`config.mk`:
```
export PLATFORM = ihp-sg13g2
export DESIGN_NAME = washer_ctrl_prog
export DESIGN_NICKNAME = d
export VERILOG_FILES = /design/src/rtl/washer_ctrl_prog.sv
export SDC_FILE = /design/constraint.sdc
export NUM_CORES = 1
export LEC_CHECK = 0
export ABC_AREA = 1
export BUFFER_PORTS_ARGS = -buffer_cell sg13g2_buf_4
export CORE_ASPECT_RATIO = 0.9
export CORE_MARGIN = 20
export CORE_UTILIZATION = 30
export CTS_CLUSTER_SIZE = 4
export DETAILED_ROUTE_END_ITERATION = 12
export PLACE_DENSITY_LB_ADDON = 0.25
export SLEW_MARGIN = 25
export SYNTH_ARGS = -nofsm -noshare
export SYNTH_HDL_FRONTEND = slang
export SYNTH_SLANG_ARGS = --single-unit
```
`constraint.sdc`:
```
create_clock -name clk -period 1.75 [get_ports clk]
set_input_delay 0.35 -clock clk [delete_from_list [all_inputs] [get_ports clk]]
set_output_delay 0.35 -clock clk [all_outputs]
set_load 0.05 [all_outputs]
```
`src/rtl/washer_ctrl_prog.sv`:
```
// washer_ctrl_prog: washing-machine program controller.
//   Sequences fill / wash / drain / rinse / spin / done phases from a
//   prescaled tick, with four programs, pause/resume, a forward-stop-
//   reverse-stop motor pattern and an emergency alarm state.
//   Optional door interlock: define WASHER_DOOR_LOCK_EN.
// Ports:
//   clk, rst (async, active-high)
//   select     program-select button (rising edge, IDLE only)
//   start      start / pause / resume / alarm-clear button (rising edge)
//   emergency  emergency stop level (highest priority)
//   mode_c     selected program: 0 std, 1 quick, 2 rinse+spin, 3 spin
//   zheng/fan  motor forward/reverse; inlet, drain, dry valves/drive
//   alarm, done, ledstop  indicators
//   state      debug state code; remain  ticks left in current phase
//   door_closed / door_lock  only with WASHER_DOOR_LOCK_EN
module washer_ctrl_prog #(
  parameter int CNT_W       = 6,
  parameter int TICK_DIV    = 1,
  parameter int FILL_T      = 4,
  parameter int WASH_T      = 12,
  parameter int RINSE_T     = 6,
  parameter int DRAIN_T     = 3,
  parameter int SPIN_T      = 5,
  parameter int MOTOR_ON_T  = 2,
  parameter int MOTOR_OFF_T = 1,
  parameter int RINSE_N     = 2,
  parameter int DONE_T      = 2
) (
  input  logic             clk,
  input  logic             rst,
  input  logic             select,
  input  logic             start,
  input  logic             emergency,
  output logic [1:0]       mode_c,
  output logic             zheng,
  output logic             fan,
  output logic             inlet,
  output logic             drain,
  output logic             dry,
  output logic             alarm,
  output logic             done,
  output logic             ledstop,
  output logic [3:0]       state,
  output logic [CNT_W-1:0] remain
`ifdef WASHER_DOOR_LOCK_EN
  ,
  input  logic             door_closed,
  output logic             door_lock
`endif
);

  localparam int PW = (TICK_DIV > 1) ? $clog2(TICK_DIV) : 1;
  localparam int MP = 2 * (MOTOR_ON_T + MOTOR_OFF_T);
  localparam int MW = $clog2(MP);
  localparam int RW = (RINSE_N > 1) ? $clog2(RINSE_N) : 1;

  typedef enum logic [3:0] {
    S_IDLE   = 4'd0,
    S_FILL   = 4'd1,
    S_WASH   = 4'd2,
    S_DRAIN  = 4'd3,
    S_RFILL  = 4'd4,
    S_RINSE  = 4'd5,
    S_RDRAIN = 4'd6,
    S_SPIN   = 4'd7,
    S_DONE   = 4'd8,
    S_PAUSE  = 4'd9,
    S_ALARM  = 4'd10
  } state_t;

  state_t          cur, cur_n, saved, saved_n, phase_n;
  logic [PW-1:0]   pre;
  logic [MW-1:0]   msub, msub_n;
  logic [RW-1:0]   rinse_left, rinse_n, rinse_adv;
  logic [CNT_W-1:0] remain_n;
  logic [1:0]      mode_n;
  logic            sel_q, sel_q2, start_q, start_q2, emer_q;
  logic            tick, sel_rise, start_rise, phase_end, motor, running;
  logic            door_ok, door_fall;

  function automatic logic [CNT_W-1:0] dur(input state_t s);
    case (s)
      S_FILL, S_RFILL:  dur = CNT_W'(FILL_T);
      S_WASH:           dur = CNT_W'(WASH_T);
      S_RINSE:          dur = CNT_W'(RINSE_T);
      S_DRAIN, S_RDRAIN: dur = CNT_W'(DRAIN_T);
      S_SPIN:           dur = CNT_W'(SPIN_T);
      S_DONE:           dur = CNT_W'(DONE_T);
      default:          dur = '0;
    endcase
  endfunction

  assign tick       = (pre == PW'(TICK_DIV - 1));
  assign sel_rise   = sel_q & ~sel_q2;
  assign start_rise = start_q & ~start_q2;
  assign phase_end  = tick && (remain == CNT_W'(1));
  assign motor      = (cur == S_WASH) || (cur == S_RINSE);
  assign running    = cur inside {S_FILL, S_WASH, S_DRAIN, S_RFILL, S_RINSE, S_RDRAIN, S_SPIN};
  assign state      = cur;

`ifdef WASHER_DOOR_LOCK_EN
  logic door_q, door_q2;
  always_ff @(posedge clk or posedge rst) begin
    if (rst) begin
      door_q  <= 1'b0;
      door_q2 <= 1'b0;
    end else begin
      door_q  <= door_closed;
      door_q2 <= door_q;
    end
  end
  assign door_ok   = door_q;
  assign door_fall = door_q2 & ~door_q;
  assign door_lock = running || (cur == S_PAUSE);
`else
  assign door_ok   = 1'b1;
  assign door_fall = 1'b0;
`endif

  always_ff @(posedge clk or posedge rst) begin
    if (rst) begin
      pre        <= '0;
      sel_q      <= 1'b0;
      sel_q2     <= 1'b0;
      start_q    <= 1'b0;
      start_q2   <= 1'b0;
      emer_q     <= 1'b0;
      cur        <= S_IDLE;
      saved      <= S_IDLE;
      mode_c     <= '0;
      remain     <= '0;
      rinse_left <= '0;
      msub       <= '0;
    end else begin
      pre        <= tick ? '0 : pre + 1'b1;
      sel_q      <= select;
      sel_q2     <= sel_q;
      start_q    <= start;
      start_q2   <= start_q;
      emer_q     <= emergency;
      cur        <= cur_n;
      saved      <= saved_n;
      mode_c     <= mode_n;
      remain     <= remain_n;
      rinse_left <= rinse_n;
      msub       <= msub_n;
    end
  end

  always_comb begin
    cur_n     = cur;
    saved_n   = saved;
    remain_n  = remain;
    rinse_n   = rinse_left;
    msub_n    = msub;
    mode_n    = mode_c;
    phase_n   = cur;
    rinse_adv = rinse_left;

    // Successor of the current phase, taken when its last tick arrives.
    case (cur)
      S_FILL:  phase_n = S_WASH;
      S_WASH:  phase_n = S_DRAIN;
      S_DRAIN: begin
        if (mode_c == 2'd0) begin
          phase_n   = S_RFILL;
          rinse_adv = RW'(RINSE_N - 1);
        end else begin
          phase_n = S_SPIN;
        end
      end
      S_RFILL: phase_n = S_RINSE;
      S_RINSE: phase_n = S_RDRAIN;
      S_RDRAIN: begin
        if (rinse_left != '0) begin
          phase_n   = S_RFILL;
          rinse_adv = rinse_left - 1'b1;
        end else begin
          phase_n = S_SPIN;
        end
      end
      S_SPIN:  phase_n = S_DONE;
      S_DONE:  phase_n = S_IDLE;
      default: phase_n = cur;
    endcase

    if (emer_q) begin
      cur_n    = S_ALARM;
      remain_n = '0;
      msub_n   = '0;
    end else begin
      case (cur)
        S_IDLE: begin
          if (sel_rise) mode_n = mode_c + 2'd1;
          if (start_rise && door_ok) begin
            case (mode_c)
              2'd2: begin
                cur_n   = S_RFILL;
                rinse_n = RW'(RINSE_N - 1);
              end
              2'd3:    cur_n = S_SPIN;
              default: cur_n = S_FILL;
            endcase
            remain_n = dur(cur_n);
            msub_n   = '0;
          end
        end
        S_PAUSE: if (start_rise && door_ok) cur_n = saved;
        S_ALARM: if (start_rise) cur_n = S_IDLE;
        default: begin
          if (phase_end) begin
            cur_n    = phase_n;
            remain_n = dur(phase_n);
            rinse_n  = rinse_adv;
            msub_n   = '0;
          end else if (tick) begin
            remain_n = remain - 1'b1;
            if (motor) msub_n = (msub == MW'(MP - 1)) ? '0 : msub + 1'b1;
          end
          // A pause on a phase-end tick parks the already-advanced phase;
          // otherwise the pausing tick is discarded so remain stays frozen.
          if (running && (start_rise || door_fall)) begin
            saved_n = cur_n;
            cur_n   = S_PAUSE;
            if (!phase_end) begin
              remain_n = remain;
              msub_n   = msub;
            end
          end
        end
      endcase
    end
  end

  always_comb begin
    zheng   = 1'b0;
    fan     = 1'b0;
    inlet   = 1'b0;
    drain   = 1'b0;
    dry     = 1'b0;
    alarm   = 1'b0;
    done    = 1'b0;
    ledstop = 1'b0;
    case (cur)
      S_IDLE, S_PAUSE:   ledstop = 1'b1;
      S_FILL, S_RFILL:   inlet   = 1'b1;
      S_DRAIN, S_RDRAIN: drain   = 1'b1;
      S_WASH, S_RINSE: begin
        zheng = (msub < MW'(MOTOR_ON_T));
        fan   = (msub >= MW'(MOTOR_ON_T + MOTOR_OFF_T)) &&
                (msub <= MW'(2 * MOTOR_ON_T + MOTOR_OFF_T - 1));
      end
      S_SPIN: begin
        dry   = 1'b1;
        drain = 1'b1;
      end
      S_DONE:  done = 1'b1;
      S_ALARM: begin
        alarm = 1'b1;
        drain = 1'b1;
      end
      default: ledstop = 1'b0;
    endcase
  end

endmodule

```
==> results.toml <==
[run_status]
outcome = "completed"

[cells_and_area]
fill_cells = 607
num_antenna_cells = 0
mostFrequentLayoutCells = "nand2_1, inv_1, buf_4"
final_area_um2 = 3370
mostFrequentLayoutCell = "nand2_1"
utilization = 0.376
area_growth_syn_to_layout_pct = 16.4
nets = 265
drive_gt1_frac = 0.215

[synth]
synth_cell_types = 26
ys_seq_elements = 25
syn_area_um2 = 2900
synth_warnings = 1
synth_nets = 229
synth_area_per_cell_um2 = 12.9
synth_ff_type = "dfrbpq_1"
synth-seq-area-share = 0.423
syn_inst = 224

[clocking]
clk_latency_ps = 200
cts_sinks = 25
clk_path_buf_depth = 2
cts_setup_buffers = 0
cts_root_buffer = "buf_4"
numCtsBuffers = 5
tritoncts = "done"
path_clk_slew_ps = 50
htree_levels = 2

[die]
io-pin-count = 25
die-area_um2 = 19100
die_y_um = 133
start_util = 0.323
die_w_um = 144
core_area_um2 = 8970
rows = 23
nWellTaps = 0

[critical_path]
cp_max_fo = 5
crit_type = "flop to primary output"
cp-endpoint = "zheng"
r2r_end = "state[3]$_DFFE_PP0P_"
arrival_ps = 1260
r2r_start = "state[2]$_DFFE_PP0P_"
startpoint_type = "flop"
crit_required_ps = 1400
cp-end-kind = "primary output"
reg2regPathDepth = 10
r2r_slack_ps = 320
timing.critical_path.from = "state[2]$_DFFE_PP0P_"

[global_route]
first_global_vias = 1604
grt_pass1_wl_um = 9380
grt_antenna_before_repair = 0
grt_overflow = 0
grt_use_total = 0.0431
grt_start_max_net_pins = 9

[pwr]
comb_power_share = 0.490
power_density_nw_per_um2 = 830
swShare = 0.415
clockPowerShare = 0.086
p_switching_mw = 1.16
max-vdd-ir-drop_uv = 6250
power.leakage_nw = 362
p_seq_frac = 0.424
internal_power_mw = 1.64

[sta]
slew_viol_final = 0
holdWs_ps = 211
tightestPinTransition_ps = 233
worst_slack_ps = 143
hold_viol = 0
max-slew-margin-rel = 0.907
finalCriticalPeriod_ps = 1610
drv_fanout = 0
fin_crit_sh = 0.918
fin_tns_setup_ps = 0
setup_viol = 0
fin_skew_ps = 8.17
grt_setup_unrepaired = "false"
achievable-frequency_ghz = 0.622

[routing]
dr.pass1.iters = 4
drt_iter0_drc = 77
wl_per_cell_um = 22.5
num_vias = 1481
drcViolationCount = 0
wl_um = 5870
ant_nets = 0
vias_per_cell = 5.67

[min_path]
hold_path_class = "flop to flop"
whs_path_depth = 0

[place]
dp_hpwl_um = 4820
io_buffers = 24
gp_congestion = 0.482
placed_cell_area_um2 = 3280
post-place-ws_ps = 363

[flow_run]
drv_cap = 0
-- how the worst min path moves through the flow --
stage,from,endpoint,slack (ps)
global placement,start_q$_DFF_PP0_,start_q2$_DFF_PP0_,200
finish,sel_q$_DFF_PP0_,sel_q2$_DFF_PP0_,210
floorplan,sel_q$_DFF_PP0_,sel_q2$_DFF_PP0_,190
CTS,sel_q$_DFF_PP0_,sel_q2$_DFF_PP0_,220
detailed placement,start_q$_DFF_PP0_,start_q2$_DFF_PP0_,200
global route,sel_q$_DFF_PP0_,sel_q2$_DFF_PP0_,220
-- sequential cells by signal (all words and copies together), names as in the netlist, 2 cells and up --
signal,flops
saved,4
remain,6
mode_c,2
state,4
msub,3
-- layout make-up --
class                      instances  area (um^2)  share of cell area
multi-input combinational        163         1450               0.429
sequential                        25         1230               0.364
clock buffer                       5         72.6              0.0215
clock inverter                     3         16.3             0.00484
timing repair buffer              29          385               0.114
inverter                          36          225              0.0667
-- kinds of logic after synthesis --
| family | Yosys count | share of synthesized area |
|---|---|---|
| compound gates | 34 | 0.114 |
| xor+xnor | 4 | 0.0201 |
| buf+inv | 36 | 0.0777 |
| flops | 25 | 0.423 |
| mux | 1 | 0.00627 |
| simple gates | 124 | 0.359 |
-- synth_stat cells (all sizes together), types with 2 or more instances --
library cell / count / area [um^2]
a21oi: 15 / 152
nor2b: 3 / 30.8
xnor2: 3 / 43.5
nand2: 54 / 403
nor2: 33 / 272
nand2b: 4 / 41.7
nor3: 8 / 79.8
inv: 36 / 225
nand3b: 2 / 25.4
dfrbpq: 25 / 1220
o21ai: 16 / 145
nand3: 18 / 163
a22oi: 3 / 32.5
-- critical path: stages (launching register included) --
cell and delay, ps:
dfrbpq_1 260, inv_1 130, nor2_1 160, nand2_1 80
nand2_1 80, inv_1 80, nor3_1 100, buf_4 160
-- power groups by stage --
stage | Combinational [mW] | Clock (mW) | Sequential, mW
2_1_floorplan | 0.818 | 0 | 1.32
5_1_grt | 1.50 | 0.270 | 1.21
3_3_place_gp | 1.38 | 0 | 1.20
3_5_place_dp | 1.37 | 0 | 1.20
6_report | 1.37 | 0.241 | 1.19
4_1_cts | 1.38 | 0.252 | 1.19
-- through the flow --
| stage | total power, mW | cells |
|---|---|---|
| after detailed placement | 2.57 | 253 |
| after global placement | 2.58 | 253 |
| after CTS | 2.82 | 261 |
| after global routing | 2.98 | 261 |
| final | 2.80 | 261 |
| after floorplan | 2.14 | 224 |
-- metal layers --
metal	up-vias	part of all wire	track usage	routed length, um
Metal1	809	-	-	-
Metal2	662	0.49	0.0913	2900
Metal3	10	0.50	0.0817	2940
Metal4	0	0.0053	0	31
Metal5	-	0	0	0
-- timing repair --
| item | 4_1_cts | 5_1_grt |
|---|---|---|
| hold buffers | 0 | 0 |
| gates resized for setup | 0 | 1 |
| setup endpoints to repair | 0 | 1 |
| hold endpoints to repair | 0 | 0 |
(Power assumes the default switching activity.)
